[src/rtl/id_exe_stage_reg.sv]
// ID/EXE pipeline register with NZCV status register and saturating squash counter.
// Optional macro SR_BYPASS_EN forwards committing ALU flags combinationally onto sr_nzcv.
module id_exe_stage_reg #(
  parameter int SQ_CNT_W = 16
) (
  input  logic                clk,
  input  logic                rst,
  input  logic                freeze,
  input  logic                flush,
  input  logic                hazard,
  input  logic                cond_pass,
  input  logic                id_valid,
  input  logic [31:0]         id_pc,
  input  logic [31:0]         id_val_rn,
  input  logic [31:0]         id_val_rm,
  input  logic [11:0]         id_shift_op,
  input  logic                id_imm,
  input  logic [23:0]         id_simm24,
  input  logic [3:0]          id_dest,
  input  logic [3:0]          id_src1,
  input  logic [3:0]          id_src2,
  input  logic [3:0]          id_exe_cmd,
  input  logic                id_mem_r,
  input  logic                id_mem_w,
  input  logic                id_wb_en,
  input  logic                id_s,
  input  logic                id_b,
  input  logic [3:0]          alu_nzcv,
  output logic                ex_valid,
  output logic [31:0]         ex_pc,
  output logic [31:0]         ex_val_rn,
  output logic [31:0]         ex_val_rm,
  output logic [11:0]         ex_shift_op,
  output logic                ex_imm,
  output logic [23:0]         ex_simm24,
  output logic [3:0]          ex_dest,
  output logic [3:0]          ex_src1,
  output logic [3:0]          ex_src2,
  output logic [3:0]          ex_exe_cmd,
  output logic                ex_mem_r,
  output logic                ex_mem_w,
  output logic                ex_wb_en,
  output logic                ex_s,
  output logic                ex_b,
  output logic [3:0]          sr_nzcv,
  output logic [SQ_CNT_W-1:0] squash_cnt
);

  logic                validQ, validD;
  logic [31:0]         pcQ, pcD, valRnQ, valRnD, valRmQ, valRmD;
  logic [11:0]         shiftOpQ, shiftOpD;
  logic                immQ, immD;
  logic [23:0]         simm24Q, simm24D;
  logic [3:0]          destQ, destD, src1Q, src1D, src2Q, src2D, exeCmdQ, exeCmdD;
  logic                memRQ, memRD, memWQ, memWD, wbEnQ, wbEnD, sQ, sD, bQ, bD;
  logic [3:0]          srQ, srD;
  logic [SQ_CNT_W-1:0] cntQ, cntD;
  logic                bubble, commit, squashEvt;

  assign bubble    = hazard | ~cond_pass | ~id_valid;
  assign commit    = validQ & sQ & ~freeze;
  assign squashEvt = ~flush & ~freeze & id_valid & ~hazard & ~cond_pass;

  always_comb begin
    validD   = validQ;
    pcD      = pcQ;
    valRnD   = valRnQ;
    valRmD   = valRmQ;
    shiftOpD = shiftOpQ;
    immD     = immQ;
    simm24D  = simm24Q;
    destD    = destQ;
    src1D    = src1Q;
    src2D    = src2Q;
    exeCmdD  = exeCmdQ;
    memRD    = memRQ;
    memWD    = memWQ;
    wbEnD    = wbEnQ;
    sD       = sQ;
    bD       = bQ;
    if (flush) begin
      validD   = 1'b0;
      pcD      = '0;
      valRnD   = '0;
      valRmD   = '0;
      shiftOpD = '0;
      immD     = 1'b0;
      simm24D  = '0;
      destD    = '0;
      src1D    = '0;
      src2D    = '0;
      exeCmdD  = '0;
      memRD    = 1'b0;
      memWD    = 1'b0;
      wbEnD    = 1'b0;
      sD       = 1'b0;
      bD       = 1'b0;
    end else if (!freeze) begin
      // Data fields always follow ID; a bubble only kills the command and controls.
      pcD      = id_pc;
      valRnD   = id_val_rn;
      valRmD   = id_val_rm;
      shiftOpD = id_shift_op;
      immD     = id_imm;
      simm24D  = id_simm24;
      destD    = id_dest;
      src1D    = id_src1;
      src2D    = id_src2;
      validD   = ~bubble;
      exeCmdD  = bubble ? 4'h0 : id_exe_cmd;
      memRD    = ~bubble & id_mem_r;
      memWD    = ~bubble & id_mem_w;
      wbEnD    = ~bubble & id_wb_en;
      sD       = ~bubble & id_s;
      bD       = ~bubble & id_b;
    end
    // Flush does not block the commit: the branch in EXE still retires.
    srD  = commit ? alu_nzcv : srQ;
    cntD = (squashEvt && (cntQ != '1)) ? cntQ + 1'b1 : cntQ;
  end

  always_ff @(posedge clk) begin
    if (rst) begin
      validQ   <= 1'b0;
      pcQ      <= '0;
      valRnQ   <= '0;
      valRmQ   <= '0;
      shiftOpQ <= '0;
      immQ     <= 1'b0;
      simm24Q  <= '0;
      destQ    <= '0;
      src1Q    <= '0;
      src2Q    <= '0;
      exeCmdQ  <= '0;
      memRQ    <= 1'b0;
      memWQ    <= 1'b0;
      wbEnQ    <= 1'b0;
      sQ       <= 1'b0;
      bQ       <= 1'b0;
      srQ      <= '0;
      cntQ     <= '0;
    end else begin
      validQ   <= validD;
      pcQ      <= pcD;
      valRnQ   <= valRnD;
      valRmQ   <= valRmD;
      shiftOpQ <= shiftOpD;
      immQ     <= immD;
      simm24Q  <= simm24D;
      destQ    <= destD;
      src1Q    <= src1D;
      src2Q    <= src2D;
      exeCmdQ  <= exeCmdD;
      memRQ    <= memRD;
      memWQ    <= memWD;
      wbEnQ    <= wbEnD;
      sQ       <= sD;
      bQ       <= bD;
      srQ      <= srD;
      cntQ     <= cntD;
    end
  end

  assign ex_valid    = validQ;
  assign ex_pc       = pcQ;
  assign ex_val_rn   = valRnQ;
  assign ex_val_rm   = valRmQ;
  assign ex_shift_op = shiftOpQ;
  assign ex_imm      = immQ;
  assign ex_simm24   = simm24Q;
  assign ex_dest     = destQ;
  assign ex_src1     = src1Q;
  assign ex_src2     = src2Q;
  assign ex_exe_cmd  = exeCmdQ;
  assign ex_mem_r    = memRQ;
  assign ex_mem_w    = memWQ;
  assign ex_wb_en    = wbEnQ;
  assign ex_s        = sQ;
  assign ex_b        = bQ;
  assign squash_cnt  = cntQ;

`ifdef SR_BYPASS_EN
  // Same-cycle forwarding lets the next ID instruction use fresh flags without a stall.
  assign sr_nzcv = commit ? alu_nzcv : srQ;
`else
  assign sr_nzcv = srQ;
`endif

endmodule

[config.mk]
export PLATFORM = asap7
export DESIGN_NAME = id_exe_stage_reg
export DESIGN_NICKNAME = d
export VERILOG_FILES = /design/src/rtl/id_exe_stage_reg.sv
export SDC_FILE = /design/constraint.sdc
export NUM_CORES = 1
export LEC_CHECK = 0
export BUFFER_PORTS_ARGS = -buffer_cell BUFx2_ASAP7_75t_R
export CAP_MARGIN = 25
export CORE_MARGIN = 2
export CORE_UTILIZATION = 49
export CORNER = BC
export CTS_CLUSTER_DIAMETER = 15
export CTS_CLUSTER_SIZE = 24
export DETAILED_ROUTE_END_ITERATION = 6
export GPL_ROUTABILITY_DRIVEN = 0
export PLACE_DENSITY = 0.81
export REMOVE_ABC_BUFFERS = 1
export SETUP_SLACK_MARGIN = 40.0
export SLEW_MARGIN = 0
export SYNTH_ARGS = -nofsm -noshare
export SYNTH_HDL_FRONTEND = slang
export SYNTH_SLANG_ARGS = --single-unit
[constraint.sdc]
# times in ps, capacitances in fF
create_clock -name clk -period 220 [get_ports clk]
set_input_delay 55 -clock clk [delete_from_list [all_inputs] [get_ports clk]]
set_output_delay 55 -clock clk [all_outputs]
set_load 0.5 [all_outputs]
[asap7_excerpts/config.mk]
# Excerpt of asap7/config.mk
# A value set with ?= is a default, which the design's own settings replace.
export DONT_USE_CELLS          = *x1p*_ASAP7* *xp*_ASAP7*
export DONT_USE_CELLS          += SDF* ICG*
export IO_PLACER_H             ?= M4
export IO_PLACER_V             ?= M5
export MIN_ROUTING_LAYER       ?= M2
export MIN_CLK_ROUTING_LAYER   ?= M4
export MAX_ROUTING_LAYER       ?= M7
[asap7_excerpts/tech.lef]
# Excerpt of asap7/lef/asap7_tech_1x_201209.lef
LAYER M2
  TYPE ROUTING ;
  DIRECTION HORIZONTAL ;
  WIDTH 0.018 ;
  PITCH 0.045 0.036 ;
END M2
LAYER M3
  TYPE ROUTING ;
  DIRECTION VERTICAL ;
  PITCH 0.036 ;
  WIDTH 0.018 ;
END M3
LAYER M4
  TYPE ROUTING ;
  DIRECTION HORIZONTAL ;
  PITCH 0.048 ;
  WIDTH 0.024 ;
END M4
LAYER M5
  TYPE ROUTING ;
  DIRECTION VERTICAL ;
  PITCH 0.048 ;
  WIDTH 0.024 ;
END M5
LAYER M6
  TYPE ROUTING ;
  DIRECTION HORIZONTAL ;
  PITCH 0.064 ;
  WIDTH 0.032 ;
END M6
LAYER M7
  TYPE ROUTING ;
  DIRECTION VERTICAL ;
  PITCH 0.064 ;
  WIDTH 0.032 ;
  TYPE ROUTING ;
  DIRECTION VERTICAL ;
END M7
# Excerpt of asap7/lef/asap7sc7p5t_28_R_1x_220121a.lef
SITE asap7sc7p5t
  CLASS CORE ;
  SIZE 0.054 BY 0.270 ;
END asap7sc7p5t
[asap7_excerpts/setRC.tcl]
# Excerpt of asap7/setRC.tcl
# Resistance in kohm and capacitance in fF, per um of wire. Final timing uses extracted values instead.
set_layer_rc -layer M2 -resistance 4.62311E-02 -capacitance 1.84542E-01
set_layer_rc -layer M3 -resistance 3.63251E-02 -capacitance 1.53955E-01
set_layer_rc -layer M4 -resistance 2.03083E-02 -capacitance 1.89434E-01
set_layer_rc -layer M5 -resistance 1.93005E-02 -capacitance 1.71593E-01
set_layer_rc -layer M6 -resistance 1.18619E-02 -capacitance 1.76146E-01
set_layer_rc -layer M7 -resistance 1.25311E-02 -capacitance 1.47030E-01
set_wire_rc -signal -resistance 3.23151E-02 -capacitance 1.73323E-01
set_wire_rc -clock -resistance 5.13971E-02 -capacitance 1.44549E-01
[asap7_excerpts/cells.lib]
/* An excerpt, not the whole library; the values are those that the flow read. It holds, for a
   selection of cell families, the type with the most instances after synthesis (run 1). Some cells
   of the worst setup path after synthesis (run 1) are included. Delay tables are given for some
   arcs of that path. The other tables are samples, cut to their first index points. All files have
   the units and conditions of the first. Everything else is left out. */
/* asap7/lib/NLDM/asap7sc7p5t_INVBUF_RVT_FF_nldm_220122.lib.gz */
library (asap7sc7p5t_INVBUF_RVT_FF_nldm_211120) {
  delay_model : table_lookup;
  capacitive_load_unit (1,ff);
  leakage_power_unit : "1pW";
  time_unit : "1ps";
  voltage_unit : "1V";
  nom_temperature : 0;
  nom_voltage : 0.77;
  operating_conditions (PVT_0P77V_0C) {
    process : 1;
    temperature : 0;
    voltage : 0.77;
  }
  cell (INVx1_ASAP7_75t_R) {
    area : 0.04374;
    leakage_power () {
      value : 32.6162;
    }
    pin (Y) {
      direction : output;
      function : "!A";
    }
    pin (A) {
      direction : input;
      capacitance : 0.683716;
    }
  }
}
/* asap7/lib/NLDM/asap7sc7p5t_OA_RVT_FF_nldm_211120.lib.gz */
library (asap7sc7p5t_OA_RVT_FF_nldm_211120) {
  cell (OA211x2_ASAP7_75t_R) {
    area : 0.11664;
    leakage_power () {
      value : 109.87;
    }
    pin (Y) {
      direction : output;
      function : "(A1 * B * C) + (A2 * B * C)";
    }
    pin (A1) {
      direction : input;
      capacitance : 0.541166;
    }
    pin (A2) {
      direction : input;
      capacitance : 0.570419;
    }
    pin (B) {
      direction : input;
      capacitance : 0.437017;
    }
    pin (C) {
      direction : input;
      capacitance : 0.447261;
    }
  }
}
/* asap7/lib/NLDM/asap7sc7p5t_SIMPLE_RVT_FF_nldm_211120.lib.gz */
library (asap7sc7p5t_SIMPLE_RVT_FF_nldm_250407) {
  lu_table_template (delay_template_7x7) {
    variable_1 : input_net_transition;
    variable_2 : total_output_net_capacitance;
  }
  cell (OR3x1_ASAP7_75t_R) {
    area : 0.08748;
    pin (Y) {
      direction : output;
      function : "(A) + (B) + (C)";
      timing () {
        related_pin : "B";
        timing_sense : positive_unate;
        timing_type : combinational;
        cell_fall (delay_template_7x7) {
          index_1 ("5, 10, 20, 40, 80, 160, 320");
          index_2 ("0.72, 1.44, 2.88, 5.76, 11.52, 23.04, 46.08");
          values ( \
            "19.2169, 21.7814, 26.0397, 33.4254, 47.1044, 73.8192, 127.044", \
            "20.2748, 22.8326, 27.0857, 34.4821, 48.1633, 74.8882, 128.115", \
            "22.4748, 25.0305, 29.2927, 36.6892, 50.3726, 77.0935, 130.352", \
            "25.9875, 28.6273, 33.0291, 40.5594, 54.3197, 81.0686, 134.302", \
            "31.447, 34.216, 38.7115, 46.3394, 60.2711, 87.1582, 140.417", \
            "40.3625, 43.3191, 47.9924, 55.8124, 69.782, 96.7108, 150.181", \
            "54.7927, 58.0733, 63.2417, 71.4313, 85.6963, 112.686, 165.906" \
          );
        }
      }
    }
    pin (A) {
      direction : input;
      capacitance : 0.653695;
    }
    pin (B) {
      direction : input;
      capacitance : 0.613187;
    }
    pin (C) {
      direction : input;
      capacitance : 0.646268;
    }
  }
}
/* asap7/lib/NLDM/asap7sc7p5t_SEQ_RVT_FF_nldm_220123.lib */
library (asap7sc7p5t_SEQ_RVT_FF_nldm_220123) {
  lu_table_template (delay_template_7x7) {
    variable_1 : input_net_transition;
    variable_2 : total_output_net_capacitance;
  }
  power_lut_template (passive_power_template_7x1) {
    variable_1 : input_transition_time;
  }
  cell (DFFHQNx1_ASAP7_75t_R) {
    area : 0.2916;
    leakage_power () {
      value : 150.698;
    }
    pin (QN) {
      direction : output;
      function : "IQN";
      timing () {
        related_pin : "CLK";
        timing_sense : non_unate;
        timing_type : rising_edge;
        cell_fall (delay_template_7x7) {
          index_1 ("5, 10, 20, 40, 80, 160, 320");
          index_2 ("0.72, 1.44, 2.88, 5.76, 11.52, 23.04, 46.08");
          values ( \
            "32.221, 35.789, 41.5655, 50.4255, 65.2031, 92.4605, 145.878", \
            "33.746, 37.3171, 43.095, 51.954, 66.7169, 93.9906, 147.409", \
            "36.461, 40.0331, 45.8049, 54.6668, 69.46, 96.7046, 150.123", \
            "40.3932, 43.9543, 49.7248, 58.5865, 73.3693, 100.627, 154.045", \
            "45.564, 49.1282, 54.8955, 63.7651, 78.5317, 105.809, 159.231", \
            "52.3004, 55.8437, 61.6145, 70.4879, 85.2735, 112.537, 165.966", \
            "60.604, 64.1543, 69.9242, 78.7897, 93.5819, 120.861, 174.31" \
          );
        }
      }
    }
    pin (CLK) {
      direction : input;
      capacitance : 0.52201;
      internal_power () {
        when : "(!D * !QN)";
        fall_power (passive_power_template_7x1) {
          index_1 ("5, 10");
          values ( \
            "0.729938, 0.724046" \
          );
        }
      }
    }
    pin (D) {
      direction : input;
      capacitance : 0.62135;
    }
    ff (IQN,IQNN) {
      clocked_on : "CLK";
      next_state : "!D";
    }
  }
}
## Word-level counts from Yosys, hierarchy flattened

Cells that the tools add are included.

| storage, ports and cells | value |
|---|---|
| flip-flop bits (word level) | 175 |
| input port bits | 165 |
| output and inout port bits | 175 |
| logic and storage cells | 42 |

| operators by class | value |
|---|---|
| $add $sub $neg | 1 |
| equality and inequality tests | 1 |
| muxes and demuxes | 1 |
| bitwise operators | 19 |
| reductions and logical operators | 2 |

Operator list:

| operator | count |
|---|---|
| $add A16 B1 Y16 const B | 1 |
| $ne A16 B16 Y1 const B | 1 |
| $and A1 B1 Y1 | 11 |
| $not A1 Y1 | 6 |
| $mux W4 | 1 |
| $or A1 B1 Y1 | 2 |
| $reduce_or A2 Y1 | 1 |
| $logic_and A1 B1 Y1 | 1 |

## Longest topological paths before layout

Gate-level depths: netlist (run 1).

| logic depth | value |
|---|---|
| depth after elaboration | 6 |
| gate-level depth with buffers | 5 |
| depth with buffers taken out | 5 |

## Worst setup path after synthesis (run 1)

No wires, ideal clock.

| timing path | value |
|---|---|
| kind | flip-flop to flip-flop |
| start | reg cntQ[4], in the netlist squash_cnt[4] |
| end | reg cntQ[8], in the netlist squash_cnt[8] |
| library setup time | 15.0 ps |
| arrival | 173.2 ps |
| data required time | 205.0 ps |
| slack | 31.8 ps |
| cell stages (with the launch flop) | 6 |
| buffers on the path | 0 |
| clock period less this slack | 188.2 ps |
| cells stage by stage | DFFHQNx1 > OR4x1 > OR3x2 > OR3x1 > XNOR2x2 > AND2x2 |

| between the ends | value |
|---|---|
| cells in the longest elaborated chain, start to end | 2 |
| elaborated cells on any way between the ends | 3 |
| classes of those cells | add/sub: 1; eq/ne: 1; reduce/logical: 1 |

RTL lines:

| item | line | RTL |
|---|---|---|
| start, declared | 57 | `logic [SQ_CNT_W-1:0] cntQ, cntD;` |
| start signal, assigned | 160 | `cntQ <= cntD;` |
| parallel branches: the longest is 2 deep, another holds $add A16 B1 Y16 | n/a |  |

Parallel ways; which one is timed is not known.
A chain may end at the register's enable or synchronous reset.

## Worst setup path in the final report (run 1)

| timing path | value |
|---|---|
| start | reg cntQ[1], in the netlist squash_cnt[1] |
| end | out squash_cnt[1] |

RTL lines:

| item | line | RTL |
|---|---|---|
| end, declared | 46 | `output logic [SQ_CNT_W-1:0] squash_cnt` |

No word-level cell between the ends.

## Use of the excerpt's cells after synthesis (run 1)

Cells by type:

| cell | count | area (µm²) |
|---|---|---|
| INVx1 | 180 | 7.873 |
| DFFHQNx1 | 175 | 51.030 |
| OA211x2 | 153 | 17.846 |
| OR3x1 | 5 | 0.437 |
| types not in the excerpt (22) | 274 | 24.669 |
| total | 787 | 101.856 |

## Slew, load and delay along the worst setup path after synthesis (run 1)

No wires, ideal clock.

| launch | value |
|---|---|
| kind | flip-flop to flip-flop |
| clock arrival at the launching flip-flop | 0.0 ps |

Arc by arc:

| cell | pins | transitions | slew at the input (ps) | load (fF) | cell delay (ps) |
|---|---|---|---|---|---|
| DFFHQNx1 | CLK to QN | rise to fall | 0.0 | 3.48 | 41.9 |
| OR4x1 | B to Y | fall to fall | 27.6 | 1.80 | 32.4 |
| OR3x2 | B to Y | fall to fall | 15.7 | 4.74 | 32.2 |
| OR3x1 | B to Y | fall to fall | 18.7 | 3.24 | 29.9 |
| XNOR2x2 | B to Y | fall to rise | 20.7 | 0.58 | 23.2 |
| AND2x2 | B to Y | rise to rise | 6.6 | 0.62 | 13.6 |

| end of the path | value |
|---|---|
| arrival | 173.2 ps |
| data required time | 205.0 ps |
| slack | 31.8 ps |

==> metrics, run 1 <==
Setup CP Type=reg2out; number of DRC markers in iteration 0=241; WL/cell=2.31 um; First-pass DRT Iterations=4; Critical Path AT=138 ps; fraction of layout cells with a size suffix above 1=65.8%; post-synthesis cell count=787; Via density=6.54; reg2reg setup slack=28 ps; worst-skew pair later-pin latency=63 ps; area grow syn2layout=38.2%; PD cells=19,100 mW/mm^2; main area contributors after synthesis=DFFHQNx1 50%, OA211x2 18%, OR2x2 13%; CORE AREA=202 sq um; drt drc=0; Worst VDD drop=7.38 mV; final hold viol count=0; CTS Root Buffer Type=BUFx4; Clock Skew=4.50 ps; share of the yosys chip area belonging to registers=50.1%; Die X=18.4 um; most numerous cell in the Yosys netlist=INVx1; Tmin final=193 ps; Hold Buf Count CTS=0; ys async rst share=0%; share of the synthesized area in the top cell type=50.1%; P_leak=103 nW; Critical Path Slowest Stage Cell=DFFHQNx1; slew margin rel.=72.2%; # H-tree levels=4; Synth Register Bits=175; synth warn=1; hold path depth=2; Req. time, crit path=165 ps; hold crit path type=in2reg; unrepaired setup endpoints after global routing=true; clock buffer depth=2; Via Count=8,340; startpoint types=register; CTS tree=done; initial core utilization=50.5%; CP endpoint kind=primary output; vias in the first global route=7,863; first-pass GRT wire length=4320 um; Final ANT Viol Nets=0; Rows=52; Post-DP HPWL=2260 um; Reg-to-Reg Start=squash_cnt[1]; FF-to-FF End=squash_cnt[13]; fmax=5190 MHz; hold path start=rst; Tcrit/Tclk final=87.5%; largest net degree at the start of global routing=54; outcome=complete, no violations; GR Overflow Total=0; Hold EP=squash_cnt[13]; # nets final=1,323; final wirelength=2940 um; Syn Std Cell Area=102 sq um; gr usage total=10.1%; top_reg_cell synth=DFFHQNx1; Num CTS Buffers=17; clk slew on worst S/H paths=15 ps; Ports=340; max-cap violations=0; Final Instance Area=141 sq um; setup TNS=0 ps; Least-Margin Pin Slew=88.9 ps; placement-stage cell area=128 sq um; fin util=69.8%; Inserted Diodes=0; Reg2Reg Depth=5; crit path cell chain=INVx1 -> BUFx3; clock sink count=175; DIE AREA=339 sq um; worst-path fanout max=4; chip height=18.4 um; I/O Buffers=339; distinct cell type count after synthesis=26; Final setup viols=0; Slew Viols, Final=0; mean post-synth cell area=0.129 sq um; Synth area leader=DFFHQNx1; CP max stage delay=46 ps; Post-synth top cells=180 x INVx1, 175 x DFFHQNx1, 153 x OA211x2
==> cells in the final DEF (no fill, tap or decap), types with 3 or more instances in the layout <==
cell      count
AND2x2       15
AND3x1        4
AO21x1        3
AO22x1        9
BUFx10       16
BUFx2       165
BUFx3       232
BUFx6f        9
DFFHQNx1    175
INVx1       176
INVx2         4
INVx6         4
NAND2x1       7
NOR2x1        4
OA211x2     153
OAI21x1       3
OR2x2       148
OR3x1         4
OR4x1         5
XNOR2x2       5
==> stage by stage <==
stage	hold WS [ps]	total power, W	setup WS, ps	std cells
after floorplan	36.9	0.00147	-191	734
after global placement	38.6	0.00162	22.8	1196
after detailed placement	39.6	0.00162	20.9	1196
after CTS	3.34	0.00269	25.9	1256
after global routing	2.45	0.00275	20.5	1275
final	6.13	0.00269	27.5	1275
==> state kept, by name (all words and copies together), names as in the netlist, 4 cells and up <==
name         count
ex_dest          4
ex_exe_cmd       4
ex_pc           32
ex_shift_op     12
ex_simm24       24
ex_src1          4
ex_src2          4
ex_val_rm       32
ex_val_rn       32
squash_cnt      16
sr_nzcv          4
==> layer usage <==
metal / routed length, um / vias up / global-route usage (%)
M6: 0 / 0 / 0
M4: 529 / 235 / 8.99
M7: 0 / - / 0
M5: 319 / 2 / 6.82
M2: 930 / 4156 / 18.5
M1: - / 3257 / -
M3: 1170 / 690 / 16.6
==> report_power, final <==
| part | leakage [nW] | switching [W] | total (W) | internal (W) |
|---|---|---|---|---|
| registers | 28.6 | 0.0000125 | 0.00126 | 0.00125 |
| logic | 69.4 | 0.000131 | 0.000341 | 0.000210 |
| clock network | 4.96 | 0.000531 | 0.00109 | 0.000555 |
==> logic make-up (layout without fill, tap and decap cells) <==
kind of cell	count (synthesis)	in the layout	share of synthesized area [%]
xor+xnor	5	5	0.787
buf+inv	233	617	11.5
compound gates	172	172	19.8
flops	175	175	50.1
simple gates	202	202	17.8
==> area by class of cell <==
class                   count  area, sq um
clock buffers              20         3.99
clock inverters            12         2.03
fillers                   997         60.9
inverters                 180         7.93
multi-input cells         379         39.2
flip-flops and latches    175         51.0
well taps                 104         3.03
repair buffers            405         33.6
==> worst max-delay path, delay by kind of cell (launching register included) <==
family,cells,cell delay (ps)
flip-flops,1,46
buffers and inverters,2,29
==> worst max-delay path by stage <==
| stage | slack (ps) | start | depth (start not counted) | to |
|---|---|---|---|---|
| global placement | 23 | flush | 5 | squash_cnt[8] |
| detailed placement | 21 | flush | 5 | squash_cnt[8] |
| finish | 27 | squash_cnt[1] | 2 | squash_cnt[1] |
| CTS | 26 | squash_cnt[1] | 2 | squash_cnt[1] |
| global route | 20 | squash_cnt[1] | 2 | squash_cnt[1] |
| floorplan | -191 | freeze | 5 | squash_cnt[4] |
==> repair_timing <==
item,4_1_cts,5_1_grt
pin swaps,10,11
setup buffers,28,19
gates resized for setup,91,88
setup endpoints to repair,106,189
(Power assumes the default switching activity.)
==> run 2, diff against run 1 <==
- CORE_UTILIZATION: 49 -> 45
- PLACE_DENSITY: 0.81 -> not set
- PLACE_DENSITY_LB_ADDON: not set -> 0.1
==> run 2 against run 1 <==
Compared with the run above: global-route usage decreased by 0.87 points; sequential power about the same; sequential cell count unchanged; non-clock buffer count unchanged; clock skew decreased by 0.75 ps; clock power increased by 8%; sequential share of layout area decreased by 0.12 points; final cell count increased by 0.47%; final area increased by 0.34%; first-iteration DRC count decreased by 31%; wire length decreased by 2.1%; critical endpoint unchanged.
==> metrics, run 2 (synthesized netlist as in run 1, its figures left out) <==
Least-Margin Pin Slew=136 ps (+46.7 ps); First-pass DRT Iterations=4 (unchanged); worst-skew pair later-pin latency=62 ps (about the same); gr usage total=9.26% (-0.87 points); crit path cell chain=BUFx3 -> INVx2 -> BUFx3; max-cap violations=0 (unchanged); initial core utilization=45.9% (-4.7 points); pre-CTS setup slack=22.0 ps (+1.15 ps); Critical Path Slowest Stage Cell=DFFHQNx1; Reg2Reg Depth=5 (unchanged); hold path depth=2 (unchanged); Via Count=8,183 (-1.9%); CTS Root Buffer Type=BUFx4; Die X=19.0 um (+3.4%); clk slew on worst S/H paths=13 ps (-3 ps); non-filler cells, final=1,281 (+0.47%); clock sink count=175 (unchanged); vias in the first global route=7,681 (-2.3%); Slew Viols, Final=0 (unchanged); # nets final=1,323 (unchanged); Final ANT Viol Nets=0 (unchanged); Rows=55 (+5.8%); Num CTS Buffers=17 (unchanged); startpoint types=register; fmax=5210 MHz (+0.38%); Setup crit end=squash_cnt[1]; drt drc=0 (unchanged); Buf/Inv on CP=3 (+1); Reg-to-Reg Start=squash_cnt[0]; Crit. Startpoint=squash_cnt[1]; M3 Wirelength=1120 um (-4.1%); Critical Path AT=137 ps (about the same); Tcrit/Tclk final=87.2% (-0.33 points); number of DRC markers in iteration 0=167 (-31%); P_leak=104 nW (+0.91%); hold crit path type=in2reg; area grow syn2layout=38.6%; final wirelength=2880 um (-2.1%); outcome=complete, no violations; final hold viol count=0 (unchanged); slew margin rel.=57.6% (-15 points); fraction of layout cells with a size suffix above 1=66.0% (+0.17 points); first-pass GRT wire length=4220 um (-2.3%); I/O Buffers=339 (unchanged); # H-tree levels=4 (unchanged); largest net degree at the start of global routing=82 (+52%); CP dominant cell by count=BUFx3; Post-DP HPWL=2140 um (-5.5%); Final setup viols=0 (unchanged); Cells after DPL=1,198 (+0.17%); Hold Buf Count CTS=0 (unchanged); PD cells=19,600 mW/mm^2 (+2.8%); Worst Hold Slack=6.84 ps (+0.715 ps); chip height=19.0 um (+3.4%); Tmin final=192 ps (-0.720 ps); CP endpoint kind=primary output; WL/cell=2.25 um (-2.6%); CP top delay family=flip-flops; reg2reg setup slack=29 ps (about the same); unrepaired setup endpoints after global routing=true; Worst Setup Slack, final=28.2 ps (+0.720 ps); area taken by multi-input logic gates=39.2 sq um (+0.15%); Worst VDD drop=7.61 mV (+3.1%); M4 wire length=452 um (-15%); commonest non-fill, non-tap cell in the layout=BUFx3; wl on M2=958 um (+3.0%); CP max stage delay=41 ps (-5 ps); DIE AREA=363 sq um (+6.9%); Clock Skew=3.76 ps (-0.745 ps); GR Overflow Total=0 (unchanged); # fillers=1,193 (+20%); Inserted Diodes=0 (unchanged); most frequent cells in the layout=234 x BUFx3, 175 x INVx1, 175 x DFFHQNx1; setup TNS=0 ps (unchanged); FF/Latch Area=51.0 sq um (unchanged); clock buffer depth=2 (unchanged); CTS tree=done; Total Power=0.00277 W (+3.2%); Setup CP Type=reg2out; Ports=340 (unchanged); Via density=6.39 (-2.3%); Req. time, crit path=165 ps (about the same); CORE AREA=222 sq um (+10%); FF-to-FF End=squash_cnt[11]; worst-path fanout max=2 (-2); cell count along the critical path=3 (+1)
-- run 2: cell count changes in the layout (fill, tap and decap cells not counted), sizes merged --
cell	before	now
BUF	425	427
INV	189	188
CKINVDC	3	2
-- run 2: how the worst min path moves through the flow --
stage	end	slack, ps	start
global route	squash_cnt[15]	4	rst
global placement	squash_cnt[15]	39	squash_cnt[15]
detailed placement	squash_cnt[15]	39	squash_cnt[15]
floorplan	squash_cnt[15]	37	squash_cnt[15]
finish	squash_cnt[15]	7	rst
CTS	squash_cnt[15]	4	rst
-- run 2: what timing repair did --
item	CTS	global route
setup buffers	32	19
pin swaps	11	8
gates resized for setup	104	77
endpoints found under the setup margin	112	189
-- run 2: metrics by stage --
step	util (%)	instance area [sq um]
final	63.6	141
after detailed placement	57.5	128
after global routing	63.6	141
after global placement	57.5	128
after floorplan	-	98.0
after CTS	62.3	138
-- run 2: layout make-up --
type	instances	area share, %
well taps	110	2.27
clock inverters	10	1.17
repair buffers	405	23.7
inverters	180	5.64
multi-input cells	379	27.8
clock buffers	22	3.33
flip-flops and latches	175	36.1
-- run 2: layer usage --
| layer | track usage [%] | part of all wire [%] | vias to the layer above |
|---|---|---|---|
| M3 | 15.0 | 39 | 599 |
| M7 | 0 | 0 | - |
| M5 | 7.10 | 12 | 4 |
| M2 | 17.1 | 33 | 4083 |
| M6 | 0 | 0 | 0 |
| M4 | 7.40 | 16 | 240 |
| M1 | - | - | 3257 |
-- run 2: power by group --
| part | internal, W | leakage, nW | switching (W) |
|---|---|---|---|
| clock | 0.000645 | 5.57 | 0.000532 |
| combinational | 0.000208 | 69.8 | 0.000128 |
| sequential | 0.00125 | 28.6 | 0.0000125 |
| total | 0.00210 | 104 | 0.000672 |
